<file path="src/rtl/fifo_pack_writer.sv">
// fifo_pack_writer
//   Valid/ready to FIFO write adapter. Packs PACK_RATIO input words of
//   IN_WIDTH bits into one FIFO word (lane 0 = LSBs) with a keep bit per
//   lane. i_last closes a word early. With FLUSH_TIMEOUT > 0, a partial word
//   that sees FLUSH_TIMEOUT idle cycles in a row is flushed. An accumulator
//   plus an output register give one input word per cycle of throughput
//   while the FIFO is not full.
//
// Ports
//   i_clk        clock, rising edge
//   i_rst        asynchronous active-low reset
//   i_valid      input word valid
//   o_ready      adapter can accept a word (registered)
//   i_data       input word
//   i_last       last word of a packet, closes the current FIFO word
//   o_wr_en      FIFO write strobe (out_valid & ~i_fifo_full)
//   o_data       FIFO write data, zero while nothing is held
//   o_keep       lane-valid bits of o_data
//   i_fifo_full  FIFO full, blocks o_wr_en
//   o_busy       accumulator or output register holds data
//
// Handshake: a word is accepted at a rising edge where i_valid and o_ready
// are both high. The source keeps i_valid, i_data and i_last stable until
// that edge. o_ready depends only on registers.
module fifo_pack_writer #(
  parameter int IN_WIDTH      = 8,
  parameter int PACK_RATIO    = 4,
  parameter int FLUSH_TIMEOUT = 0
) (
  input  logic                           i_clk,
  input  logic                           i_rst,
  input  logic                           i_valid,
  output logic                           o_ready,
  input  logic [IN_WIDTH-1:0]            i_data,
  input  logic                           i_last,
  output logic                           o_wr_en,
  output logic [IN_WIDTH*PACK_RATIO-1:0] o_data,
  output logic [PACK_RATIO-1:0]          o_keep,
  input  logic                           i_fifo_full,
  output logic                           o_busy
);

  localparam int OW = IN_WIDTH * PACK_RATIO;
  localparam int LW = $clog2(PACK_RATIO);
  localparam logic [LW-1:0] LAST_LANE = LW'(PACK_RATIO - 1);

  typedef enum logic [1:0] {
    ACC_EMPTY    = 2'd0,
    ACC_FILLING  = 2'd1,
    ACC_COMPLETE = 2'd2
  } acc_state_t;

  acc_state_t            state, state_nx;
  logic [LW-1:0]         lane, lane_nx;
  logic [OW-1:0]         acc_data, acc_data_nx, acc_merged;
  logic [PACK_RATIO-1:0] acc_keep, acc_keep_nx, keep_merged;
  logic                  out_valid, out_valid_nx;
  logic [OW-1:0]         out_data, out_data_nx;
  logic [PACK_RATIO-1:0] out_keep, out_keep_nx;
  logic                  run;

  logic accept;
  logic drain;
  logic can_load;
  logic complete;
  logic timeout_hit;

  assign o_ready  = run & (state != ACC_COMPLETE);
  assign accept   = i_valid & o_ready;
  assign drain    = out_valid & ~i_fifo_full;
  assign can_load = ~out_valid | drain;
  assign o_wr_en  = drain;
  assign o_data   = out_data;
  assign o_keep   = out_keep;
  assign o_busy   = out_valid | (state == ACC_COMPLETE) | (lane != '0);

  // A word closes on its last lane, on i_last, or on an idle timeout.
  // accept already implies the accumulator is not COMPLETE.
  assign complete = (accept & ((lane == LAST_LANE) | i_last)) | timeout_hit;

  // Idle-timeout counter: counts cycles spent FILLING with no accept.
  generate
    if (FLUSH_TIMEOUT > 0) begin : g_timeout
      localparam int TW = $clog2(FLUSH_TIMEOUT + 1);
      logic [TW-1:0] tcnt, tcnt_nx;

      // Flush on the edge at which the count would reach FLUSH_TIMEOUT;
      // a same-cycle accept wins because it is excluded here.
      assign timeout_hit = (state == ACC_FILLING) & ~accept &
                           (tcnt == TW'(FLUSH_TIMEOUT - 1));

      always_comb begin
        tcnt_nx = '0;
        if ((state == ACC_FILLING) && !accept && !timeout_hit) begin
          if (tcnt != TW'(FLUSH_TIMEOUT)) tcnt_nx = tcnt + TW'(1);
          else                            tcnt_nx = tcnt;
        end
      end

      always_ff @(posedge i_clk or negedge i_rst) begin
        if (!i_rst) tcnt <= '0;
        else        tcnt <= tcnt_nx;
      end
    end else begin : g_no_timeout
      assign timeout_hit = 1'b0;
    end
  endgenerate

  // Accumulator contents including the word being accepted this cycle.
  always_comb begin
    acc_merged  = acc_data;
    keep_merged = acc_keep;
    if (accept) begin
      acc_merged[lane*IN_WIDTH +: IN_WIDTH] = i_data;
      keep_merged[lane]                     = 1'b1;
    end
  end

  // Next state for accumulator FSM and output register.
  always_comb begin
    state_nx     = state;
    lane_nx      = lane;
    acc_data_nx  = acc_data;
    acc_keep_nx  = acc_keep;
    out_valid_nx = out_valid;
    out_data_nx  = out_data;
    out_keep_nx  = out_keep;

    // Output register returns to zero when it drains; a load below overrides.
    if (drain) begin
      out_valid_nx = 1'b0;
      out_data_nx  = '0;
      out_keep_nx  = '0;
    end

    if (state == ACC_COMPLETE) begin
      if (can_load) begin
        out_valid_nx = 1'b1;
        out_data_nx  = acc_data;
        out_keep_nx  = acc_keep;
        acc_data_nx  = '0;
        acc_keep_nx  = '0;
        state_nx     = ACC_EMPTY;
      end
    end else if (complete) begin
      lane_nx = '0;
      if (can_load) begin
        // Completed word goes straight to the output register.
        out_valid_nx = 1'b1;
        out_data_nx  = acc_merged;
        out_keep_nx  = keep_merged;
        acc_data_nx  = '0;
        acc_keep_nx  = '0;
        state_nx     = ACC_EMPTY;
      end else begin
        // Output register is held; park the word and stall the input.
        acc_data_nx = acc_merged;
        acc_keep_nx = keep_merged;
        state_nx    = ACC_COMPLETE;
      end
    end else if (accept) begin
      acc_data_nx = acc_merged;
      acc_keep_nx = keep_merged;
      lane_nx     = lane + LW'(1);
      state_nx    = ACC_FILLING;
    end
  end

  always_ff @(posedge i_clk or negedge i_rst) begin
    if (!i_rst) begin
      state     <= ACC_EMPTY;
      lane      <= '0;
      acc_data  <= '0;
      acc_keep  <= '0;
      out_valid <= 1'b0;
      out_data  <= '0;
      out_keep  <= '0;
      run       <= 1'b0;
    end else begin
      state     <= state_nx;
      lane      <= lane_nx;
      acc_data  <= acc_data_nx;
      acc_keep  <= acc_keep_nx;
      out_valid <= out_valid_nx;
      out_data  <= out_data_nx;
      out_keep  <= out_keep_nx;
      run       <= 1'b1;
    end
  end

endmodule

</file>
<file path="config.mk">
export PLATFORM = ihp-sg13g2
export DESIGN_NAME = fifo_pack_writer
export DESIGN_NICKNAME = d
export VERILOG_FILES = /design/src/rtl/fifo_pack_writer.sv
export SDC_FILE = /design/constraint.sdc
export NUM_CORES = 1
export LEC_CHECK = 0
export ABC_AREA = 1
export BUFFER_PORTS_ARGS = -buffer_cell sg13g2_buf_1
export CAP_MARGIN = 20
export CORE_MARGIN = 17
export CORE_UTILIZATION = 63
export DETAILED_ROUTE_END_ITERATION = 12
export HOLD_SLACK_MARGIN = 0.06
export PLACE_DENSITY = 0.87
export SYNTH_ARGS = -nofsm -noshare
export SYNTH_HDL_FRONTEND = slang
export SYNTH_SLANG_ARGS = --single-unit
</file>
<file path="constraint.sdc">
create_clock -name i_clk -period 2 [get_ports i_clk]
set_input_delay 0.5 -clock i_clk [delete_from_list [all_inputs] [get_ports i_clk]]
set_output_delay 0.5 -clock i_clk [all_outputs]
set_load 0.05 [all_outputs]
</file>
### Word level (Yosys, flattened, before mapping)

Index checks and enable logic that the tools add are counted.

* bits in registers: 78
* logic and storage cells: 72

* multiplexer cells: 36
* equal/unequal tests: 4
* shift-type cells: 2
* add/sub/neg operators: 2
* bitwise gates (word level): 12
* magnitude comparators: 2
* reduce and logical (&&, ||, !) cells: 6

Operators with widths (number)
* $mux W32: 11
* $mux W4: 11
* $neg A5 Y34: 1
* $shift A8 B34 Y32 const A: 1
* $shiftx A8 B34 Y32: 1
* $bwmux W32: 1
* $mux W2: 7
* $mux W1: 5
* $and A1 B1 Y1: 4
* $eq A2 B2 Y1 const B: 2
* $ne A2 B2 Y1 const B: 2
* $or A1 B1 Y1: 4
* $or A4 B4 Y4: 1
* $reduce_and A2 Y1: 2
* $reduce_bool A2 Y1: 2
* $lt A2 B3 Y1 const B: 1
* $not A1 Y1: 3
* $reduce_bool A3 Y1: 1
* $add A2 B1 Y2 const B: 1
* $demux W1 S2: 1
* $ge A2 B1 Y1 const B: 1
* $logic_and A1 B1 Y1: 1

### Longest topological paths before layout

Gate-level depths: netlist (run 1).

* depth in word-level cells: 9
* mapped depth: 12
* depth with buffers taken out: 10

### Worst setup path before layout (run 1)

Ideal clock, no wire load.

* path kind: input to register
* from: input port i_fifo_full
* to: register out_data[12] (netlist: o_data[12])
* setup time: 0.120 ns
* data required time: 1.880 ns
* cell stages on the path: 7
* data arrival time: 1.433 ns
* path buffers: 1
* slack: 0.447 ns
* cells stage by stage: nor2_1 -> inv_1 -> buf_1 -> nand3_1 -> nand2_1 -> nand2_1 -> nand2_1

* cells in the longest elaborated chain, start to end: 6
* elaborated cells between the ends (all ways): 8
* those cells by class: mux: 5; bitwise: 3

RTL lines
* start: declaration: line 39 `input logic i_fifo_full,`
* $not A1 Y1 *: line 70 `assign drain = out_valid & ~i_fifo_full;`
* $and A1 B1 Y1 *: line 70
* $mux W32 or $or A1 B1 Y1 (tied branches): line 130, 71
* $mux W32: line 147 `if (can_load) begin`
* $mux W32: line 145 `end else if (complete) begin`
* $mux W32 *: line 136 `if (state == ACC_COMPLETE) begin`
* via out_data_nx[12]: line 58 `logic [OW-1:0] out_data, out_data_nx;`
* end signal: assignment: line 185 `out_data <= out_data_nx;`
* end: declaration: line 58

Mark *: on every way through the listed nets, which the timed path passes. The rest lies on a longest branch.
A chain may end at the register's enable or synchronous reset.

### Worst setup path after layout (run 1)

* from: register lane[1]
* to: output port o_busy

* cells in the longest elaborated chain, start to end: 2

RTL lines
* start: declaration: line 54 `logic [LW-1:0] lane, lane_nx;`
* start signal: assignment: line 181 `lane <= lane_nx;`
* $reduce_bool A2 Y1: line 75 `assign o_busy = out_valid | (state == ACC_COMPLETE) | (lane != '0);`
* $or A1 B1 Y1: line 75
* end: declaration: line 40 `output logic o_busy`

No other way between the ends.

==> results of run 1 <==
## area by class of cell
type | instances | area share, %
Sequential cell | 78 | 43.27
Multi-Input combinational cell | 421 | 38.83
Timing Repair Buffer | 124 | 10.27
Clock buffer | 17 | 4.438
Inverter | 47 | 2.979
Clock inverter | 2 | 0.1233
Tie cell | 1 | 0.08219
## through the flow
stage          setup slack, ns  utilization, %
4_1_cts                 0.4934           71.72
6_report                0.4941           71.72
3_5_place_dp            0.2475           68.45
3_3_place_gp            0.2954           68.45
5_1_grt                 0.3580           71.72
2_1_floorplan           0.4471               -
## routing by layer
metal / part of all wire (%) / global-route usage (%) / vias up / wire length [um]
Metal1: - / - / 2152 / -
Metal2: 50 / 28.71 / 1935 / 8358
Metal3: 43 / 15.91 / 202 / 7162
Metal4: 6.8 / 0.1069 / 4 / 1142
Metal5: 0.13 / 0 / - / 22
## cell usage in the layout (no fill, tap or decap)
master	count
nand2_2	4
a21oi_1	2
buf_1	120
a21oi_2	1
buf_8	16
nand3_1	63
nor2_2	2
nand2b_1	4
inv_4	1
nor3_2	1
o21ai_1	38
buf_2	4
buf_4	1
tiehi	1
nor2b_1	2
nor2_1	7
inv_2	1
dfrbpq_1	78
a22oi_1	38
inv_1	47
nand2_1	259
## Yosys cell counts
cell      instances
nand2_1         259
dfrbpq_1         78
nand3_1          63
inv_1            45
a22oi_1          38
o21ai_1          38
buf_1            16
buf_8            13
buf_2             9
nor2_1            7
nand2_2           4
nand2b_1          4
a21oi_1           2
nor2_2            2
nor2b_1           2
a21oi_2           1
inv_2             1
inv_4             1
nor3_2            1
tiehi             1
## how the worst min path moves through the flow
stage	startpoint	to	slack (ns)
detailed placement	acc_data[23]	acc_data[23]	0.30
CTS	acc_data[30]	acc_data[30]	0.31
finish	acc_data[30]	acc_data[30]	0.30
global placement	acc_data[17]	acc_data[17]	0.29
global route	acc_data[23]	acc_data[23]	0.32
floorplan	acc_keep[0]	acc_keep[0]	0.28
## worst max-delay path: cells and delay by family, from the launching register on
family / cells / cell delay, ns
buffers and inverters: 1 / 0.19
flip-flops: 1 / 0.21
AND/OR/NAND/NOR: 2 / 0.27
## state kept, by name (all words and copies together), names as in the netlist
signal and flops:
out_valid 1, lane 2, acc_keep 4, run 1, o_keep 4, acc_data 32
state 2, o_data 32
## kinds of logic after synthesis
group                  after synthesis
other                                1
buffers and inverters               85
and+or+nand+nor                    342
DFF                                 78
AOI/OAI and AO/OA                   79
## power groups by stage
stage | clock [mW] | combinational, mW | sequential, mW
after floorplan | 0 | 0.523 | 2.96
after global placement | 0 | 0.959 | 2.75
after detailed placement | 0 | 0.994 | 2.77
after CTS | 1.02 | 1.01 | 2.75
after global routing | 1.08 | 1.12 | 2.78
final | 1.01 | 1.01 | 2.75
==> results.md, run 1 <==
* Status: finished, violations left
* Failing checks: fanout limit
* Synth Cell Area at 8025 um^2
* Max Buffers Root-to-Sink at 2
* Vias per cell at 6.222
* Die Footprint at 21,570 um^2
* CP Cell Sequence: nor2_1, nand3_1, buf_1
* Crit-path slowest cell: dfrbpq_1
* NetSw at 1.312 mW
* Worst hold slack at 0.3048 ns
* Post-layout min period at 1.506 ns
* Area of placed instances at 8428 um^2
* Crit-path max FO at 5
* First-pass GRT wire length at 26.89 mm
* Vias in the first global route at 4,210
* Worst-case reg-to-reg path depth at 11
* Net Sw Frac at 27.50%
* Worst Clk Skew at 0.003010 ns
* Via count at 4,293
* Crit end category: output pin
* Post-cts resize count at 0
* Largest net degree at the start of global routing at 17
* Compound-Gate Fraction of Synth Area at 9.841%
* Worst EP arrival at 1.01 ns
* Routed len/inst at 24.18 um
* CP Launch Point: lane[1]
* Reg2reg start: state[0]
* Combinational family with the most area after synthesis: simple AND/OR/NAND/NOR gates
* Crit path capture: o_busy
* Seq pwr share at 57.6%
* Crit Path Class: reg -> out
* CP Data Required Time at 1.50 ns
* Syn avg cell area at 13.72 um^2
* Hold Crit Class: reg -> reg
* Design area at 8831 um^2
* # diodes at 0
* Top cells by area, synth: dfrbpq_1 (48%), nand2_1 (23%), nand3_1 (7.1%)
* Final Hold Viols at 0
* Starting Density at 65.18%
* I/O pin count at 52
* Sequential share of the synthesized area at 47.62%
* CORE AREA at 12,310 um^2
* Post-synth net total at 598
* Hold path depth at 2
* R2r endpoint: o_data[4]
* Post-layout nets at 703
* Cells after Synth at 585
* Max-cap check violation count at 0
* Clock power share at 21.2%
* Cts bufs inserted at 17
* Tapcells at 0
* Maximum clock rate at 0.6641 GHz
* # H-tree levels at 4
* P_int at 3.458 mW
* Static Leak at 263.0 nW
* Die width at 146.9 um
* Clock sink count at 78
* Inst Count DP at 671
* # Post-CTS Setup Buffers at 0
* CTS root buf: buf_4
* PD cells at 540.2 nW/um^2
* Post-synthesis simple-gate area fraction at 32.88%
* Maximum vdd drop at 7757 uV
* R2r setup slk at 0.50 ns
* Worst-Margin Slew at 0.3129 ns
* Crit path launch type: register
* Synth unique cells at 20
* Pins Over Slew Limit at 0
* Final setup viols at 0
* Global Route Usage Sum at 10.79%
* Post-CTS Hold Buffers at 0
* Finished Layout Cells at 690
* Skew-Pair Late Insertion Delay at 0.33 ns
* Area taken by multi-input logic gates at 3429 um^2
* Share of cells above drive strength 1 at 4.493%
* Post-route ant nets at 0
* Combinational share of power at 21.2%
* # fillers at 586
* RSZ-0062 raised after global routing: false
* Mux cell area share after synthesis at 0%
* GRT overflow at 0
* CTS clock-pin slew for the worst setup and hold paths at 0.03 ns
* Die Y at 146.9 um
* DR pass1 iterations at 5
* Row count at 29
* Initial DRC Count at 426
* Syn. warnings at 1
* Max_slew headroom at 87.52%
* Power consumption at 4.771 mW
* Port Buf Inserts at 51
* Cell taking the most area after synthesis: dfrbpq_1
* Pins over their fanout limit at 1
* CTS tree: done
* HPWL Detailed at 12.47 mm
* Xor and xnor area share after synthesis at 0%
* Fin crit share at 75.29%
* Seq. cell area at 3821 um^2
* # DRC at 0
* Yosys reg bits at 78
* Setup TNS at 0 ns
* Total Routed Length at 16.69 mm
* CP max stage delay at 0.21 ns
* Area growth from synthesis to layout at 10.04%
* Initial antenna violation count at 0
* GPL Wtd Cong at 0.4706
* Share of the synthesized area in the top cell type at 47.62%
Power figures use the tool's default switching activity.
==> run 2: changes to the inputs <==
--- a/config.mk
+++ b/config.mk
@@ -5,14 +5,14 @@
 export SDC_FILE = /design/constraint.sdc
 export NUM_CORES = 1
 export LEC_CHECK = 0
-export ABC_AREA = 1
+export ABC_AREA = 0
 export BUFFER_PORTS_ARGS = -buffer_cell sg13g2_buf_1
 export CAP_MARGIN = 20
 export CORE_MARGIN = 17
-export CORE_UTILIZATION = 63
+export CORE_UTILIZATION = 58
 export DETAILED_ROUTE_END_ITERATION = 12
 export HOLD_SLACK_MARGIN = 0.06
-export PLACE_DENSITY = 0.87
+export PLACE_DENSITY = 0.82
 export SYNTH_ARGS = -nofsm -noshare
 export SYNTH_HDL_FRONTEND = slang
 export SYNTH_SLANG_ARGS = --single-unit
==> constraint.sdc (replaced) <==
create_clock -name i_clk -period 1.4 [get_ports i_clk]
set_input_delay 0.35 -clock i_clk [delete_from_list [all_inputs] [get_ports i_clk]]
set_output_delay 0.35 -clock i_clk [all_outputs]
set_load 0.05 [all_outputs]
==> run 2 against run 1 <==
The flow still finishes with violations (fanout limit). Critical path depth up 3. Area after synthesis down 10%. Clock power up 42%. Sequential share of layout area increased by 3.0 points. Highest routed layer unchanged. Combinational power decreased by 14%. Utilization is 1.3 points lower. First-iteration DRC count fell by 5.6%. Final area shrank 6.4%. Die area down 2.1%. Routed wire length down 13%.
==> results.md, run 2 <==
* # H-tree levels at 4 (unchanged)
* Hold Crit Class: reg -> reg
* Most frequent cells in the layout: buf_1 (103), o21ai_1 (77), dfrbpq_1 (77)
* Most common cell after layout, fill and taps aside: buf_1
* Syn. warnings at 1 (unchanged)
* Setup TNS at 0 ns (unchanged)
* Row count at 28 (-3.4%)
* Worst-case reg-to-reg path depth at 6 (-5)
* Vias in the first global route at 3,690 (-12%)
* Max_slew headroom at 89.98% (+2.5 points)
* Metal4 WL at 906 um (-21%)
* Starting Density at 61.21% (-4.0 points)
* RSZ-0062 raised after global routing: false
* Max-cap check violation count at 0 (unchanged)
* CTS clock-pin slew for the worst setup and hold paths at 0.03 ns (about the same)
* Crit end category: register
* Failing checks: fanout limit
* Pins over their fanout limit at 1 (unchanged)
* Final setup viols at 0 (unchanged)
* Cts bufs inserted at 17 (unchanged)
* Synth unique cells at 27 (+35%)
* CTS tree: done
* Maximum vdd drop at 11,570 uV (+49%)
* Mux cell area share after synthesis at 0.5052% (+0.51 points)
* Worst Clk Skew at 0.003571 ns (+0.0005607 ns)
* Final Hold Viols at 0 (unchanged)
* Syn avg cell area at 16.51 um^2 (+20%)
* Metal3 wire len at 6.521 mm (-9.0%)
* Yosys reg bits at 78 (unchanged)
* Post-synth net total at 448 (-25%)
* Die Y at 145.3 um (-1.1%)
* Cell taking the most area after synthesis: dfrbpq_1
* Die width at 145.3 um (-1.1%)
* First-pass GRT wire length at 23.22 mm (-14%)
* PD cells at 696.8 nW/um^2 (+29%)
* Leading cell type by number of instances after synthesis: dfrbpq_1
* Post-route ant nets at 0 (unchanged)
* Commonest cells post-synth: dfrbpq_1 (78), o21ai_1 (77), inv_1 (43), nand3_1 (43), buf_1 (28)
* Total Routed Length at 14.60 mm (-13%)
* Hold path depth at 2 (unchanged)
* Static Leak at 263.6 nW (+0.22%)
* Power consumption at 5.759 mW (+21%)
* Share of cells above drive strength 1 at 10.11% (+5.6 points)
* Initial DRC Count at 402 (-5.6%)
* HPWL Detailed at 10.96 mm (-12%)
* Compound-Gate Fraction of Synth Area at 20.15% (+10 points)
* Crit path launch type: register
* Synth Cell Area at 7183 um^2 (-10%)
* Die Footprint at 21,110 um^2 (-2.1%)
* Port Buf Inserts at 51 (unchanged)
* Post-synthesis simple-gate area fraction at 16.97% (-16 points)
* Area growth from synthesis to layout at 15.05%
* Vias per cell at 6.844 (+10%)
* WL Metal2 at 7.130 mm (-15%)
* Largest net degree at the start of global routing at 17 (unchanged)
* Top cells by area, synth: dfrbpq_1 (53%), o21ai_1 (9.7%), nand3_1 (5.4%)
* Post-layout min period at 1.346 ns
* Initial antenna violation count at 0 (unchanged)
* Routed len/inst at 26.84 um (+11%)
* Max Buffers Root-to-Sink at 2 (unchanged)
* Fin crit share at 96.15%
* # diodes at 0 (unchanged)
* Sequential share of the synthesized area at 53.20% (+5.6 points)
* CORE AREA at 11,740 um^2 (-4.7%)
* Cells after Synth at 435 (-26%)
* Xor and xnor area share after synthesis at 0% (unchanged)
* Worst-Margin Slew at 0.2513 ns (-0.06160 ns)
* Skew-Pair Late Insertion Delay at 0.33 ns (about the same)
* GRT overflow at 0 (unchanged)
* Worst hold slack at 0.2846 ns (-0.02023 ns)
* Worst EP arrival at 1.56 ns (+0.55 ns)
* Pre-CTS setup slack at -0.09659 ns (-0.3441 ns)
* Via count at 3,723 (-13%)
* Share of the synthesized area in the top cell type at 53.20% (+5.6 points)
* Finished Layout Cells at 544 (-21%)
* # DRC at 0 (unchanged)
* Tapcells at 0 (unchanged)
* CTS root buf: buf_4
* GPL Wtd Cong at 0.4865 (+3.4%)
* Status: finished, violations left
* Maximum clock rate at 0.7429 GHz
* Crit Path Class: reg -> reg
* Final worst-path setup slack at 0.05390 ns (-0.4402 ns)
* Clock sink count at 78 (unchanged)
* Post-layout nets at 557 (-21%)
* Top_reg_cell synth: dfrbpq_1
* I/O pin count at 52 (unchanged)
* Pins Over Slew Limit at 0 (unchanged)
* CP Data Required Time at 1.62 ns (+0.12 ns)
* Inst Count DP at 522 (-22%)
* Crit-path max FO at 7 (+2)
* DR pass1 iterations at 6 (+1)
* Global Route Usage Sum at 9.561% (-1.2 points)
* Combinational family with the most area after synthesis: compound AO/OA/AOI/OAI gates
==> run 2: changes by cell type in the layout (fill, tap and decap cells not counted), moves of 16 or more <==
| cell | before | now |
|---|---|---|
| a21o_1 | 0 | 18 |
| a21oi_1 | 2 | 24 |
| a221oi_1 | 0 | 17 |
| a22oi_1 | 38 | 4 |
| buf_1 | 120 | 103 |
| buf_2 | 4 | 25 |
| nand2_1 | 259 | 21 |
| nand3_1 | 63 | 43 |
| nand4_1 | 0 | 16 |
| nor4_1 | 0 | 16 |
| o21ai_1 | 38 | 77 |
==> run 2: layer usage <==
metal	part of all wire [%]	global-route usage (%)
Metal3	45	14.88
Metal4	6.2	0.4130
Metal2	49	24.13
Metal5	0.28	0
==> run 2: critical path, cell delays in order (launching register included) <==
cell and delay (ns):
dfrbpq_1 0.24, a21o_2 0.21, a221oi_1 0.25, buf_1 0.13, or2_1 0.13, buf_2 0.14, a21o_1 0.12
==> run 2: worst paths after layout <==
| check | startpoint | to | slack (ns) |
|---|---|---|---|
| worst max-delay path | lane[1] | o_data[27] | 0.05 |
| worst min-delay path | acc_keep[1] | acc_keep[1] | 0.28 |
| worst max register to register | lane[1] | o_data[27] | 0.05 |
| worst min register to register | acc_keep[1] | acc_keep[1] | 0.28 |
| max in group asynchronous | i_rst | state[1] | 0.76 |
| min in group asynchronous | i_rst | o_data[8] | 0.30 |
==> run 2: layout make-up <==
cell class | count | area [um^2]
Inverter | 43 | 234.1
Multi-Input combinational cell | 269 | 2709
Sequential cell | 78 | 3823
Clock inverter | 2 | 10.89
Clock buffer | 17 | 391.9
Fill cell | 550 | 3471
Tie cell | 1 | 7.258
Timing Repair Buffer | 134 | 1089
==> run 2: stage by stage <==
step           utilization [%]  area, um^2
6_report                 70.42        8265
5_1_grt                  70.42        8265
4_1_cts                  70.27        8246
3_5_place_dp             66.65        7822
3_3_place_gp             66.65        7822
2_1_floorplan                -        7187
==> run 2: logic make-up (layout without fill, tap and decap cells) <==
group           after synthesis  after routing
simple gates                126            126
compound gates              141            141
other cells                   1              1
buf+inv                      87            196
flops                        78             78
mux                           2              2
==> run 2: report_power, final <==
group / total [mW] / internal [mW] / switching, mW
registers: 3.46 / 3.37 / 0.0911
logic: 0.866 / 0.255 / 0.610
clock network: 1.43 / 0.865 / 0.569
total: 5.76 / 4.49 / 1.27
==> run 2: repair_timing <==
item	4_1_cts	5_1_grt
hold buffers	0	0
endpoints found under the setup margin	2	13
pin swaps	1	1
setup buffers	2	1
resized for setup	2	6
==> run 3: changes to the inputs <==
--- a/config.mk
+++ b/config.mk
@@ -9,10 +9,10 @@
 export BUFFER_PORTS_ARGS = -buffer_cell sg13g2_buf_1
 export CAP_MARGIN = 20
 export CORE_MARGIN = 17
-export CORE_UTILIZATION = 58
+export CORE_UTILIZATION = 62
 export DETAILED_ROUTE_END_ITERATION = 12
 export HOLD_SLACK_MARGIN = 0.06
-export PLACE_DENSITY = 0.82
+export PLACE_DENSITY = 0.87
 export SYNTH_ARGS = -nofsm -noshare
 export SYNTH_HDL_FRONTEND = slang
 export SYNTH_SLANG_ARGS = --single-unit
==> constraint.sdc (replaced) <==
create_clock -name i_clk -period 1.6 [get_ports i_clk]
set_input_delay 0.4 -clock i_clk [delete_from_list [all_inputs] [get_ports i_clk]]
set_output_delay 0.4 -clock i_clk [all_outputs]
set_load 0.05 [all_outputs]
==> run 3 against run 2 <==
The flow still finishes with violations (fanout limit). Global-route usage up 1.2 points. Sequential power down 13%. Non-clock buffer count fell by 9. Clock power decreased by 12%. Total power decreased by 13%. Sequential cell count stayed put. Utilization is 3.8 points higher. Critical path type is now reg -> out. Highest routed layer unchanged.
==> results.md, run 3 (synthesis results as in run 2) <==
* Most common cell after layout, fill and taps aside: buf_1
* I/O pin count at 52 (unchanged)
* P_int at 3.901 mW (-13%)
* Clock sink count at 78 (unchanged)
* Pins Over Slew Limit at 0 (unchanged)
* Post-route ant nets at 0 (unchanged)
* Die width at 141.6 um (-2.5%)
* Vias per cell at 7.125 (+4.1%)
* Skew-Pair Late Insertion Delay at 0.34 ns (about the same)
* Final Hold Viols at 0 (unchanged)
* Hold Crit Class: reg -> reg
* Global Route Usage Sum at 10.73% (+1.2 points)
* Pins over their fanout limit at 1 (unchanged)
* Vias in the first global route at 3,789 (+2.7%)
* CTS tree: done
* Via count at 3,812 (+2.4%)
* Crit-path max FO at 8 (+1)
* Post-layout nets at 548 (-1.6%)
* Share of cells above drive strength 1 at 5.421% (-4.7 points)
* Maximum vdd drop at 6882 uV (-41%)
* Routed len/inst at 27.89 um (+3.9%)
* DR pass1 iterations at 5 (-1)
* Worst hold slack at 0.2900 ns (+0.005434 ns)
* RSZ-0062 raised after global routing: false
* Power consumption at 5.015 mW (-13%)
* Row count at 27 (-3.6%)
* PD cells at 618.5 nW/um^2 (-11%)
* Starting Density at 65.75% (+4.5 points)
* First-pass GRT wire length at 24.25 mm (+4.4%)
* Setup TNS at 0 ns (unchanged)
* Most frequent cells in the layout: buf_1 (118), dfrbpq_1 (78), o21ai_1 (77)
* Max_slew headroom at 89.39% (-0.58 points)
* Initial antenna violation count at 0 (unchanged)
* Final setup viols at 0 (unchanged)
* Crit end category: output pin
* Fin crit share at 92.66%
* Worst-Margin Slew at 0.2659 ns (+0.01465 ns)
* CTS root buf: buf_4
* Total Routed Length at 14.92 mm (+2.2%)
* Tapcells at 0 (unchanged)
* Worst Clk Skew at 0.003697 ns (+0.0001262 ns)
* Die Footprint at 20,060 um^2 (-5.0%)
* Seq pwr share at 60.3% (+0.2 points)
* CP Data Required Time at 1.20 ns (-0.42 ns)
* Post-layout min period at 1.483 ns
* Cts bufs inserted at 17 (unchanged)
* GRT overflow at 0 (unchanged)
* Crit Path Class: reg -> out
* Failing checks: fanout limit
* Largest net degree at the start of global routing at 17 (unchanged)
* Max-cap check violation count at 0 (unchanged)
* Initial DRC Count at 510 (+27%)
* # diodes at 0 (unchanged)
* NetSw at 1.114 mW (-12%)
* Pre-CTS setup slack at 0.05561 ns (+0.1522 ns)
* GPL Wtd Cong at 0.4722 (-2.9%)
* # DRC at 0 (unchanged)
* Post-CTS Hold Buffers at 0 (unchanged)
* Port Buf Inserts at 51 (unchanged)
* Static Leak at 222.8 nW (-15%)
* Worst EP arrival at 1.08 ns (-0.48 ns)
* CORE AREA at 10,920 um^2 (-6.9%)
* Area growth from synthesis to layout at 12.88%
* Status: finished, violations left
* Final worst-path setup slack at 0.1175 ns (+0.06359 ns)
* Clock power share at 25.1% (+0.2 points)
* Combinational share of power at 14.6% (-0.4 points)
* Max Buffers Root-to-Sink at 2 (unchanged)
* Net Sw Frac at 22.21% (+0.15 points)
* Crit path launch type: register
* # H-tree levels at 4 (unchanged)
* CTS clock-pin slew for the worst setup and hold paths at 0.03 ns (about the same)
* HPWL Detailed at 11.15 mm (+1.7%)
* Util after Layout at 74.22% (+3.8 points)
* Die Y at 141.6 um (-2.5%)
* Maximum clock rate at 0.6745 GHz
-- run 3: cell types whose count changed in the layout (fill, tap and decap cells not counted), sizes merged --
| cell | delta |
|---|---|
| buf | -9 |
-- run 3: final cells by class --
class / instances / area (um^2)
Clock buffer: 17 / 391.9
Fill cell: 471 / 2816
Clock inverter: 2 / 10.89
Sequential cell: 78 / 3821
Tie cell: 1 / 7.258
Timing Repair Buffer: 125 / 934.4
Inverter: 43 / 234.1
Multi-Input combinational cell: 269 / 2709
-- run 3: what timing repair did --
item | 4_1_cts | 5_1_grt
resized for setup | 0 | 3
hold endpoints to repair | 0 | 0
setup buffers | 0 | 0
endpoints found under the setup margin | 0 | 2
-- run 3: power groups by stage --
stage	clock, mW	sequential, mW	combinational, mW
2_1_floorplan	0	3.18	0.380
4_1_cts	1.27	3.02	0.725
3_5_place_dp	0	3.05	0.720
6_report	1.26	3.02	0.733
5_1_grt	1.35	3.04	0.800
3_3_place_gp	0	3.04	0.695
-- run 3: stage by stage --
stage | area, um^2 | std cells
floorplan | 7183 | 435
finish | 8109 | 535
global route | 8109 | 535
CTS | 8099 | 535
global placement | 7697 | 516
detailed placement | 7697 | 516
-- run 3: worst paths after layout --
path	to	slack (ns)	cells after the start	start
setup / recovery	o_busy	0.12	4	lane[0]
hold / removal	acc_keep[1]	0.29	2	acc_keep[1]
setup reg to reg	o_data[23]	0.24	6	lane[1]
hold reg to reg	acc_keep[1]	0.29	2	acc_keep[1]
max in group asynchronous	o_keep[3]	0.80	3	i_rst
min in group asynchronous	acc_data[16]	0.48	2	i_rst
-- run 3: layer usage --
| metal | global-route usage, % | wire length [um] | vias to the layer above |
|---|---|---|---|
| Metal5 | 0 | 103 | - |
| Metal4 | 0.5792 | 1069 | 16 |
| Metal2 | 26.97 | 7062 | 1769 |
| Metal3 | 16.60 | 6683 | 211 |
| Metal1 | - | - | 1816 |
-- run 3: worst max-delay path, cell delays in order, from the launching register on --
cell and delay, ns:
dfrbpq_1 0.18, buf_1 0.15, nor2_1 0.11, nand3b_1 0.14, buf_2 0.17
